==> src/rtl/kgp_pkg.sv <==
// ============================================================================
// Module : kgp_pkg
// Desc   : Shared KGP_RISC fetch-path constants and next-PC state encoding.
// Rev    : 1.0  initial release
// ============================================================================
`default_nettype none

package kgp_pkg;

   localparam int         PC_W      = 8;
   localparam logic [7:0] RESET_VEC = 8'h00;

   typedef enum logic [1:0] {
      RUN  = 2'd0,
      PEND = 2'd1,
      HALT = 2'd2
   } npc_state_t;

endpackage : kgp_pkg

`default_nettype wire

==> src/rtl/sat_counter.sv <==
// ============================================================================
// Module : sat_counter
// Desc   : Saturating up-counter, asynchronous active-low clear.
// Rev    : 1.0  initial release
// ============================================================================
`default_nettype none

module sat_counter #(
   parameter int CNT_W = 16
) (
   input  logic             clk,
   input  logic             rst_n,
   input  logic             inc,
   output logic [CNT_W-1:0] cnt
);

   logic [CNT_W-1:0] r_cnt;

   always_ff @(posedge clk or negedge rst_n) begin
      if (!rst_n) begin
         r_cnt <= '0;
      end else if (inc && (r_cnt != {CNT_W{1'b1}})) begin
         r_cnt <= r_cnt + {{(CNT_W-1){1'b0}}, 1'b1};
      end
   end

   assign cnt = r_cnt;

endmodule : sat_counter

`default_nettype wire

==> src/rtl/next_pc_unit.sv <==
// ============================================================================
// Module : next_pc_unit
// Desc   : Next-PC generation: increment, branch redirect, stall with pending
//          redirect buffer, terminal halt. Optional perf counters: NPC_PERF_EN.
// Rev    : 1.0  initial release
// ============================================================================
`default_nettype none

module next_pc_unit
   import kgp_pkg::*;
#(
   parameter int              PC_W      = kgp_pkg::PC_W,
   parameter logic [PC_W-1:0] RESET_VEC = kgp_pkg::RESET_VEC,
   parameter int              CNT_W     = 16
) (
   input  logic             clk,
   input  logic             rst_n,
   input  logic [PC_W-1:0]  pc_cur,
   input  logic             stall,
   input  logic             br_valid,
   input  logic             br_taken,
   input  logic [PC_W-1:0]  br_target,
   input  logic             halt,
   output logic [PC_W-1:0]  pc_next,
   output logic             flush,
   output logic             halted,
   output logic [CNT_W-1:0] redirect_cnt,
   output logic [CNT_W-1:0] stall_cnt
);

   npc_state_t      r_state;
   logic [PC_W-1:0] r_pend_tgt;

   npc_state_t      w_state_nxt;
   logic [PC_W-1:0] w_pc_next;
   logic            w_flush;
   logic            w_capture;
   logic            w_redir;
   logic [PC_W-1:0] w_pc_inc;

   assign w_redir  = br_valid & br_taken;
   assign w_pc_inc = pc_cur + {{(PC_W-1){1'b0}}, 1'b1};

   always_comb begin
      w_state_nxt = r_state;
      w_pc_next   = pc_cur;
      w_flush     = 1'b0;
      w_capture   = 1'b0;
      case (r_state)
         RUN: begin
            if (w_redir && !stall) begin
               w_pc_next = br_target;
               w_flush   = 1'b1;
            end else if (w_redir) begin
               w_capture   = 1'b1;
               w_state_nxt = PEND;
            end else if (stall) begin
               w_pc_next = pc_cur;
            end else if (halt) begin
               w_state_nxt = HALT;
            end else begin
               w_pc_next = w_pc_inc;
            end
         end
         // Younger redirects seen while pending are wrong-path and dropped.
         PEND: begin
            if (!stall) begin
               w_pc_next   = r_pend_tgt;
               w_flush     = 1'b1;
               w_state_nxt = RUN;
            end
         end
         HALT: begin
            w_pc_next = pc_cur;
         end
         default: begin
            w_state_nxt = RUN;
         end
      endcase
   end

   always_ff @(posedge clk or negedge rst_n) begin
      if (!rst_n) begin
         r_state    <= RUN;
         r_pend_tgt <= '0;
      end else begin
         r_state <= w_state_nxt;
         if (w_capture) begin
            r_pend_tgt <= br_target;
         end
      end
   end

   // The PC register has no reset of its own, so reset is forced through here.
   assign pc_next = rst_n ? w_pc_next : RESET_VEC;
   assign flush   = rst_n & w_flush;
   assign halted  = rst_n & (r_state == HALT);

`ifdef NPC_PERF_EN
   logic w_stall_inc;

   assign w_stall_inc = stall & (r_state != HALT);

   sat_counter #(.CNT_W(CNT_W)) u_redirect_cnt (
      .clk   (clk),
      .rst_n (rst_n),
      .inc   (flush),
      .cnt   (redirect_cnt)
   );

   sat_counter #(.CNT_W(CNT_W)) u_stall_cnt (
      .clk   (clk),
      .rst_n (rst_n),
      .inc   (w_stall_inc),
      .cnt   (stall_cnt)
   );
`else
   assign redirect_cnt = '0;
   assign stall_cnt    = '0;
`endif

endmodule : next_pc_unit

`default_nettype wire

==> config.mk <==
export PLATFORM = asap7
export DESIGN_NAME = next_pc_unit
export DESIGN_NICKNAME = d
export VERILOG_FILES = /design/src/rtl/kgp_pkg.sv /design/src/rtl/sat_counter.sv /design/src/rtl/next_pc_unit.sv
export SDC_FILE = /design/constraint.sdc
export NUM_CORES = 1
export LEC_CHECK = 0
export BUFFER_PORTS_ARGS = -buffer_cell BUFx3_ASAP7_75t_R
export CAP_MARGIN = 20
export CORE_UTILIZATION = 42
export CORNER = TC
export CTS_BUF_LIST = BUFx16f_ASAP7_75t_R
export CTS_CLUSTER_DIAMETER = 50
export DETAILED_ROUTE_END_ITERATION = 12
export GPL_TIMING_DRIVEN = 0
export PLACE_DENSITY = 0.7
export SLEW_MARGIN = 30
export SYNTH_ARGS = -nofsm -noshare
export SYNTH_HDL_FRONTEND = slang
export SYNTH_SLANG_ARGS = --single-unit
==> constraint.sdc <==
# times in ps, capacitances in fF
create_clock -name clk -period 500 [get_ports clk]
set_input_delay 150 -clock clk [delete_from_list [all_inputs] [get_ports clk]]
set_output_delay 150 -clock clk [all_outputs]
set_load 10 [all_outputs]
## Word-level counts from Yosys, hierarchy flattened

Index checks and enable logic that the tools add are counted.
Widths: inputs -> output; s select.

- Add/sub/neg operators: 1
- Equality and inequality tests: 6
- Mux-type cells: 19
- Bitwise gates (word level): 4
- Reduce and logical (&&, ||, !) cells: 4

Operator list:

| operator | number |
|---|---|
| $mux 8 | 6 |
| $pmux 8 s2 | 1 |
| $mux 2 | 5 |
| $add 8x1->8 const B | 1 |
| $ne 3x3->1 const B | 2 |
| $pmux 2 s3 | 1 |
| $mux 1 | 5 |
| $reduce_and 5->1 | 1 |
| $ne 2x2->1 const B | 2 |
| $and 1x1->1 | 3 |
| $eq 2x1->1 const B | 1 |
| $eq 2x2->1 const B | 1 |
| $logic_not 2->1 | 1 |
| $pmux 1 s2 | 1 |
| $logic_and 1x1->1 | 1 |
| $logic_not 1->1 | 1 |
| $not 1->1 | 1 |

- Register bits: 10
- Output and inout bits: 42

## Logic depth before layout (Yosys ltp)

Gate-level depths: netlist of run 1.

- Depth after elaboration: 7
- Mapped depth: 7

## Least setup slack after synthesis of run 1

No wires, ideal clock.

- Kind: in2out
- From: input br_taken
- To: output pc_next[7]
- Arrival time: 326.5 ps
- Data required time: 350.0 ps
- Path slack: 23.5 ps
- Stages: 4
- Path through: AOI211x1 -> AND4x2 -> AND5x2 -> OA31x2

- Cells in the longest elaborated chain, start to end: 5
- Elaborated cells on any way between the ends: 6

RTL lines:

| element | RTL line | text |
|---|---|---|
| from (decl) | next_pc_unit.sv:21 | `input logic br_taken,` |
| $and 1x1->1 * | next_pc_unit.sv:41 | `assign w_redir = br_valid & br_taken;` |
| $mux 8 or $logic_and 1x1->1 (tied branches) | next_pc_unit.sv:54, next_pc_unit.sv:51 |  |
| $mux 8 * | next_pc_unit.sv:51 | `if (w_redir && !stall) begin` |
| $pmux 8 s2 * | next_pc_unit.sv:49 | `case (r_state)` |
| $mux 8 * | next_pc_unit.sv:95 | `assign pc_next = rst_n ? w_pc_next : RESET_VEC;` |
| to (decl) | next_pc_unit.sv:24 | `output logic [PC_W-1:0] pc_next,` |

Mark *: on every way between the ends. The rest lies on a longest branch, timed or not.

## Worst setup path in the final report of run 1

- From: input stall
- To: output pc_next[6]

- Cells in the longest elaborated chain, start to end: 5
- Elaborated cells on any way between the ends: 8

RTL lines:

| element | RTL line | text |
|---|---|---|
| from (decl) | next_pc_unit.sv:19 | `input logic stall,` |
| $mux 8 or $logic_not 1->1 (tied branches) | - |  |
| $mux 8 or $logic_and 1x1->1 (tied branches) | next_pc_unit.sv:54, next_pc_unit.sv:51 |  |
| $mux 8 | next_pc_unit.sv:51 |  |
| $pmux 8 s2 * | next_pc_unit.sv:49 |  |
| $mux 8 * | next_pc_unit.sv:95 |  |

Marked as above.

==> results.yml, run 1 <==
run_status:
  status: "finished clean"
place:
  port_buffers: 31
  place_congestion: 0.505
  place_ws_ps: -20.6
  dp_hpwl_um: 334
  place_area_um2: 23.0
  dpl.cell_count: 264
routing:
  dr.pass1.iters: 2
  drc_errors: 0
  wl_per_cell_um: 1.47
  num_vias: 1477
  ant_nets: 0
  vias_per_cell: 5.47
  wl_um: 396
  drt_iter0_markers: 23
floorplanning:
  die_w_um: 8.41
  initial_core_util: 0.436
  rows: 23
  io_pins: 64
  die_h_um: 8.41
  design.core.area_um2: 39.6
  dieArea_um2: 70.6
power:
  vdd_ir_drop_max_mv: 2.59
  p_leak_nw: 21.1
  powerDensity_nw_per_um2: 7180
logic_synthesis:
  seq_area_frac_synth: 0.220
  synthFlopType: "DFFASRHQNx1"
  yosys_warnings: 1
  synthTopCellsByArea: "DFFASRHQNx1, BUFx2, OA21x2"
  yosysMostFrequentCell: "BUFx2"
  synthAdderAreaFrac: 0
  yosysTopAreaCell: "DFFASRHQNx1"
  postSynthRegisterBits: 10
  yosysTopAreaCellShare: 0.220
  yosys.area_share.simple: 0.228
  synth_compound_area_frac: 0.327
  syn_inst: 147
  synth_comb_area_leader: "compound AO/OA/AOI/OAI gates"
  async_flop_share: 1.00
  synth_common_cells: "BUFx2, INVx1, OA21x2, DFFASRHQNx1"
  yosys.area_share.xor_xnor: 0.00931
  avgSynthCellArea_um2: 0.117
  synth.distinct_cells: 27
  syn_area_um2: 17.2
timing:
  skew_ps: 1.19
  whs_ps: 75.5
  worst_slack_ps: 4.15
  hold_viol_final: 0
  maxSlewViolCount: 0
  rsz0062_at_grt: "false"
  setup_viol: 0
  relSlewSlack: 0.820
  worstMarginPinSlew_ps: 57.7
  finalCriticalPeriod_ps: 496
  period_share: 0.992
  fmax_ghz: 2.02
critical_path:
  cp.required_ps: 350
  critPathMaxStageDelay_ps: 47
  reg2reg_slack_ps: 268
  crit_top_cell: "BUFx3"
  crit_fanout: 10
  r2r_end: "r_pend_tgt[7]"
  r2r_cells: 7
  worstPathCellList: "BUFx3 -> BUFx3 -> INVx2 -> AND4x2 -> AO222x2 -> OA31x2 -> BUFx4f"
  rr_startpoint: "r_state[0]"
  cp-end-kind: "primary output"
  arrival_ps: 346
  slowest_stage: "AND4x2"
  cp-start-kind: "input port"
  crit_type: "in2out"
clock_network:
  clockBufferDepth: 2
  clock-sinks: 10
  cts_tree: "done"
  cts_buffers: 3
  cts.htree.levels: 1
  clock_latency_ps: 35
  clk_pin_slew_ps: 8
  clockRootBuffer: "BUFx16f"
worst_hold_path:
  min_path_cells: 2
  hold_path_class: "reg2reg"
  min_from: "r_pend_tgt[7]"
  holdPathEnd: "r_pend_tgt[7]"
layout:
  fill_cells: 235
  syn_to_final_growth_pct: 41.4
  final_util: 0.616
  layout.nets: 247
  fin_cells: 270
  finalInstanceArea_um2: 24.4
  drive_gt1_frac: 0.513
  diodes: 0
global_route:
  grt_pass1_wl_um: 600
  grt_use_m2: 0.124
  grt_util_all_layers: 0.0696
  grt_max_degree: 13
  use_m3: 0.142
  first_global_vias: 1397
  grt-ovfl-total: 0
  grt_busiest_layer: "M3"
  grt_use_m4: 0.0318
job:
  max_cap_viol_count: 0
[timing repair]
item,in CTS,in global routing
setup buffers,1,1
resized for setup,3,3
hold buffers,0,0
pin swaps,1,1
endpoints found under the setup margin,6,4
[registers in the layout, indices dropped and copies added (netlist names)]
signal,cells
r_pend_tgt,8
r_state,2
[layer usage]
layer | wire length, µm | vias to the layer above
M3 | 187 | 107
M6 | 0 | 0
M7 | 0 | -
M5 | 36 | 0
M1 | - | 601
M2 | 126 | 729
M4 | 46 | 40
[layout by cell type, fill, tap and decap left out, types with 4 or more instances in the layout]
cell	netlist	layout
AND3x1	7	5
AND4x2	7	7
AO21x1	9	9
AO222x2	6	6
BUFx2	33	33
BUFx3	2	33
DFFASRHQNx1	10	10
INVx1	17	16
NAND2x1	5	5
NOR2x1	9	9
OA21x2	14	14
OA31x2	5	5
OR3x1	4	4
TIEHIx1	1	10
TIELOx1	1	32
[final cells by class]
type | instances | area [µm²] | share of cell area
tap | 46 | 1.34 | 0.0551
clock inverter | 1 | 0.0583 | 0.00239
clock buffer | 3 | 0.962 | 0.0395
inverter | 17 | 0.758 | 0.0311
tie | 42 | 1.84 | 0.0754
timing repair buffer | 33 | 2.97 | 0.122
sequential | 10 | 3.79 | 0.156
buffer | 37 | 2.87 | 0.118
multi-input combinational | 81 | 9.77 | 0.401
[cells by family after synthesis]
kind of cell | Yosys count
buffers and inverters | 54
AO/OA/AOI/OAI | 42
AND/OR/NAND/NOR | 38
flip-flops | 10
other | 2
XOR/XNOR | 1
[critical path, delay by kind of cell]
kind | cells | cell delay (ps)
buffers and inverters | 4 | 85
AND/OR/NAND/NOR | 1 | 47
AO/OA/AOI/OAI | 2 | 61
[worst max path at each step]
stage                       to  startpoint
global placement    pc_next[7]    br_valid
finish              pc_next[6]       stall
global route        pc_next[6]       stall
floorplan           pc_next[7]    br_taken
CTS                 pc_next[7]   pc_cur[0]
detailed placement  pc_next[7]    br_valid
[where the power goes]
part	total (W)	internal, W	switching [W]
sequential	0.0000455	0.0000376	0.00000790
clock	0.0000547	0.0000419	0.0000128
combinational	0.0000747	0.0000304	0.0000443
total	0.000175	0.000110	0.0000650
[stage by stage]
step / TNS, ps / total power (W)
after floorplan: 0 / 0.000107
after global placement: -45.8 / 0.000119
after detailed placement: -50.5 / 0.000119
after CTS: 0 / 0.000175
after global routing: 0 / 0.000180
final: 0 / 0.000175
(Power assumes the default switching activity.)
==> run 2: changes to the inputs <==
--- a/config.mk
+++ b/config.mk
@@ -5,7 +5,7 @@
 export SDC_FILE = /design/constraint.sdc
 export NUM_CORES = 1
 export LEC_CHECK = 0
-export BUFFER_PORTS_ARGS = -buffer_cell BUFx3_ASAP7_75t_R
+export BUFFER_PORTS_ARGS = -buffer_cell BUFx2_ASAP7_75t_R
 export CAP_MARGIN = 20
 export CORE_UTILIZATION = 42
 export CORNER = TC
==> run 2 against run 1 <==
Against the previous run: clock-buffer cell count stayed put; via count decreased by 2.5%; hold slack better by 0.76 ps; worst setup slack got worse by 0.59 ps; global-route usage barely moved; sequential cell count is the same; sequential power is essentially flat; total power is 1.6% lower; clock skew shrank 0.092 ps; die area stayed put; cell count down 0.37%; non-clock buffer count is the same.
==> results.yml, run 2 (synthesis results as in run 1) <==
layout:
  syn_to_final_growth_pct: 40.2
  diodes: 0
  layout.nets: 247
  largest_reg_flops: 8
  top_regs: "r_pend_tgt x8, r_state x2"
  largest-register: "r_pend_tgt"
  fill_cells: 259
  mostFrequentLayoutCells: "BUFx2, TIELOx1, INVx1, OA21x2"
  drive_gt1_frac: 0.511
  layout_commonest_cell: "BUFx2"
power:
  p_comb_frac: 0.431
  total_power_w: 0.000172
  seqPwrFrac: 0.264
  swShare: 0.369
  vdd_ir_drop_max_mv: 2.75
  p_sw_w: 0.0000636
  p_int_w: 0.000109
  power_frac_clock: 0.305
  p_leak_nw: 20.5
  powerDensity_nw_per_um2: 7130
critical_path:
  arrival_ps: 346
  critPathMaxStageDelay_ps: 43
  path_delay_family: "simple AND/OR/NAND/NOR gates"
  worstPathCellList: "BUFx2 -> AND3x4 -> AND4x2 -> AND5x2 -> OA31x2 -> BUFx6f"
  cp-end-kind: "primary output"
  crit_fanout: 6
  cp.required_ps: 350
  slowest_stage: "AND5x2"
  reg2reg_slack_ps: 267
  cp-start-kind: "input port"
  critPathBufInv: 2
  crit_type: "in2out"
routing:
  drc_errors: 0
  wl_um: 382
  num_vias: 1440
  ant_nets: 0
  vias_per_cell: 5.35
  dr.pass1.iters: 3
  wl_per_cell_um: 1.42
  drt_iter0_markers: 19
place:
  port_buffers: 31
  dp_hpwl_um: 310
  place_congestion: 0.488
timing:
  maxSlewViolCount: 0
  setup_viol: 0
  finalCriticalPeriod_ps: 496
  period_share: 0.993
  setup_tns_ps: 0
  worstMarginPinSlew_ps: 59.9
  relSlewSlack: 0.813
  hold_viol_final: 0
  fmax_ghz: 2.01
  skew_ps: 1.10
floorplanning:
  die_h_um: 8.41
  dieArea_um2: 70.6
  die_w_um: 8.41
  rows: 23
  io_pins: 64
  design.core.area_um2: 39.6
  initial_core_util: 0.436
clock_network:
  cts_hold_buf: 0
  clock-sinks: 10
  clk_pin_slew_ps: 8
  clock_latency_ps: 35
  clockRootBuffer: "BUFx16f"
  cts.htree.levels: 1
  clockBufferDepth: 2
  cts_buffers: 3
  cts_tree: "done"
global_route:
  grt_max_degree: 13
  grt-ovfl-total: 0
  grt_util_all_layers: 0.0694
  first_global_vias: 1421
  grt_pass1_wl_um: 617
run_status:
  status: "finished clean"
job:
  max_cap_viol_count: 0
worst_hold_path:
  hold_path_class: "reg2reg"
## run 2: final cells by class
class,instances,area (µm²),area share
buffer,37,2.90,0.120
clock buffer,3,0.962,0.0398
inverter,17,0.773,0.0320
multi-input combinational,81,9.87,0.409
sequential,10,3.79,0.157
tap,46,1.34,0.0555
tie,42,1.84,0.0760
timing repair buffer,33,2.68,0.111
## run 2: worst paths after layout
path                                    start             to  depth (start not counted)
worst max-delay path                pc_cur[0]     pc_next[7]                          6
worst min-delay path            r_pend_tgt[6]  r_pend_tgt[6]                          2
worst max register to register     r_state[0]  r_pend_tgt[7]                          7
worst min register to register  r_pend_tgt[6]  r_pend_tgt[6]                          2
max in group asynchronous               rst_n  r_pend_tgt[5]                          1
min in group asynchronous               rst_n     r_state[0]                          1
## run 2: power by group through the flow
stage / clock network [W] / logic [W] / registers [W]
after detailed placement: 0 / 0.0000716 / 0.0000458
after CTS: 0.0000531 / 0.0000732 / 0.0000455
after floorplan: 0 / 0.0000615 / 0.0000451
after global routing: 0.0000543 / 0.0000769 / 0.0000460
after global placement: 0 / 0.0000714 / 0.0000456
final: 0.0000526 / 0.0000742 / 0.0000455
## run 2: metrics by stage
| stage | hold slack, ps | instances | util | cell area [µm²] | setup slack, ps |
|---|---|---|---|---|---|
| finish | 76.3 | 269 | 0.611 | 24.2 | 3.56 |
| global route | 77.9 | 269 | 0.611 | 24.2 | -0.198 |
| CTS | 76.7 | 269 | 0.605 | 24.0 | 0.129 |
| detailed placement | 76.1 | 264 | 0.571 | 22.6 | -33.8 |
| global placement | 75.2 | 264 | 0.571 | 22.6 | -34.5 |
| floorplan | 73.5 | 187 | - | 19.0 | 23.5 |
## run 2: timing repair
action / in CTS / in global routing
setup buffers: 2 / 0
pin swaps: 2 / 1
gates resized for setup: 13 / 5
endpoints found under the setup margin: 7 / 6
## run 2: metal layers
| metal | share of wire | wire, µm | global-route usage | up-vias |
|---|---|---|---|---|
| M1 | - | - | - | 600 |
| M2 | 0.32 | 124 | 0.142 | 688 |
| M3 | 0.46 | 176 | 0.135 | 115 |
| M4 | 0.13 | 49 | 0.0306 | 37 |
| M5 | 0.084 | 32 | 0.0340 | 0 |
| M6 | 0 | 0 | 0 | 0 |
| M7 | 0 | 0 | 0 | - |
## run 2: worst register-to-register path, delay by kind of cell (launching register included)
kind | cells | stage delay (ps)
DFF | 1 | 53
and+or+nand+nor | 3 | 77
buffers and inverters | 3 | 73
AOI/OAI and AO/OA | 1 | 23
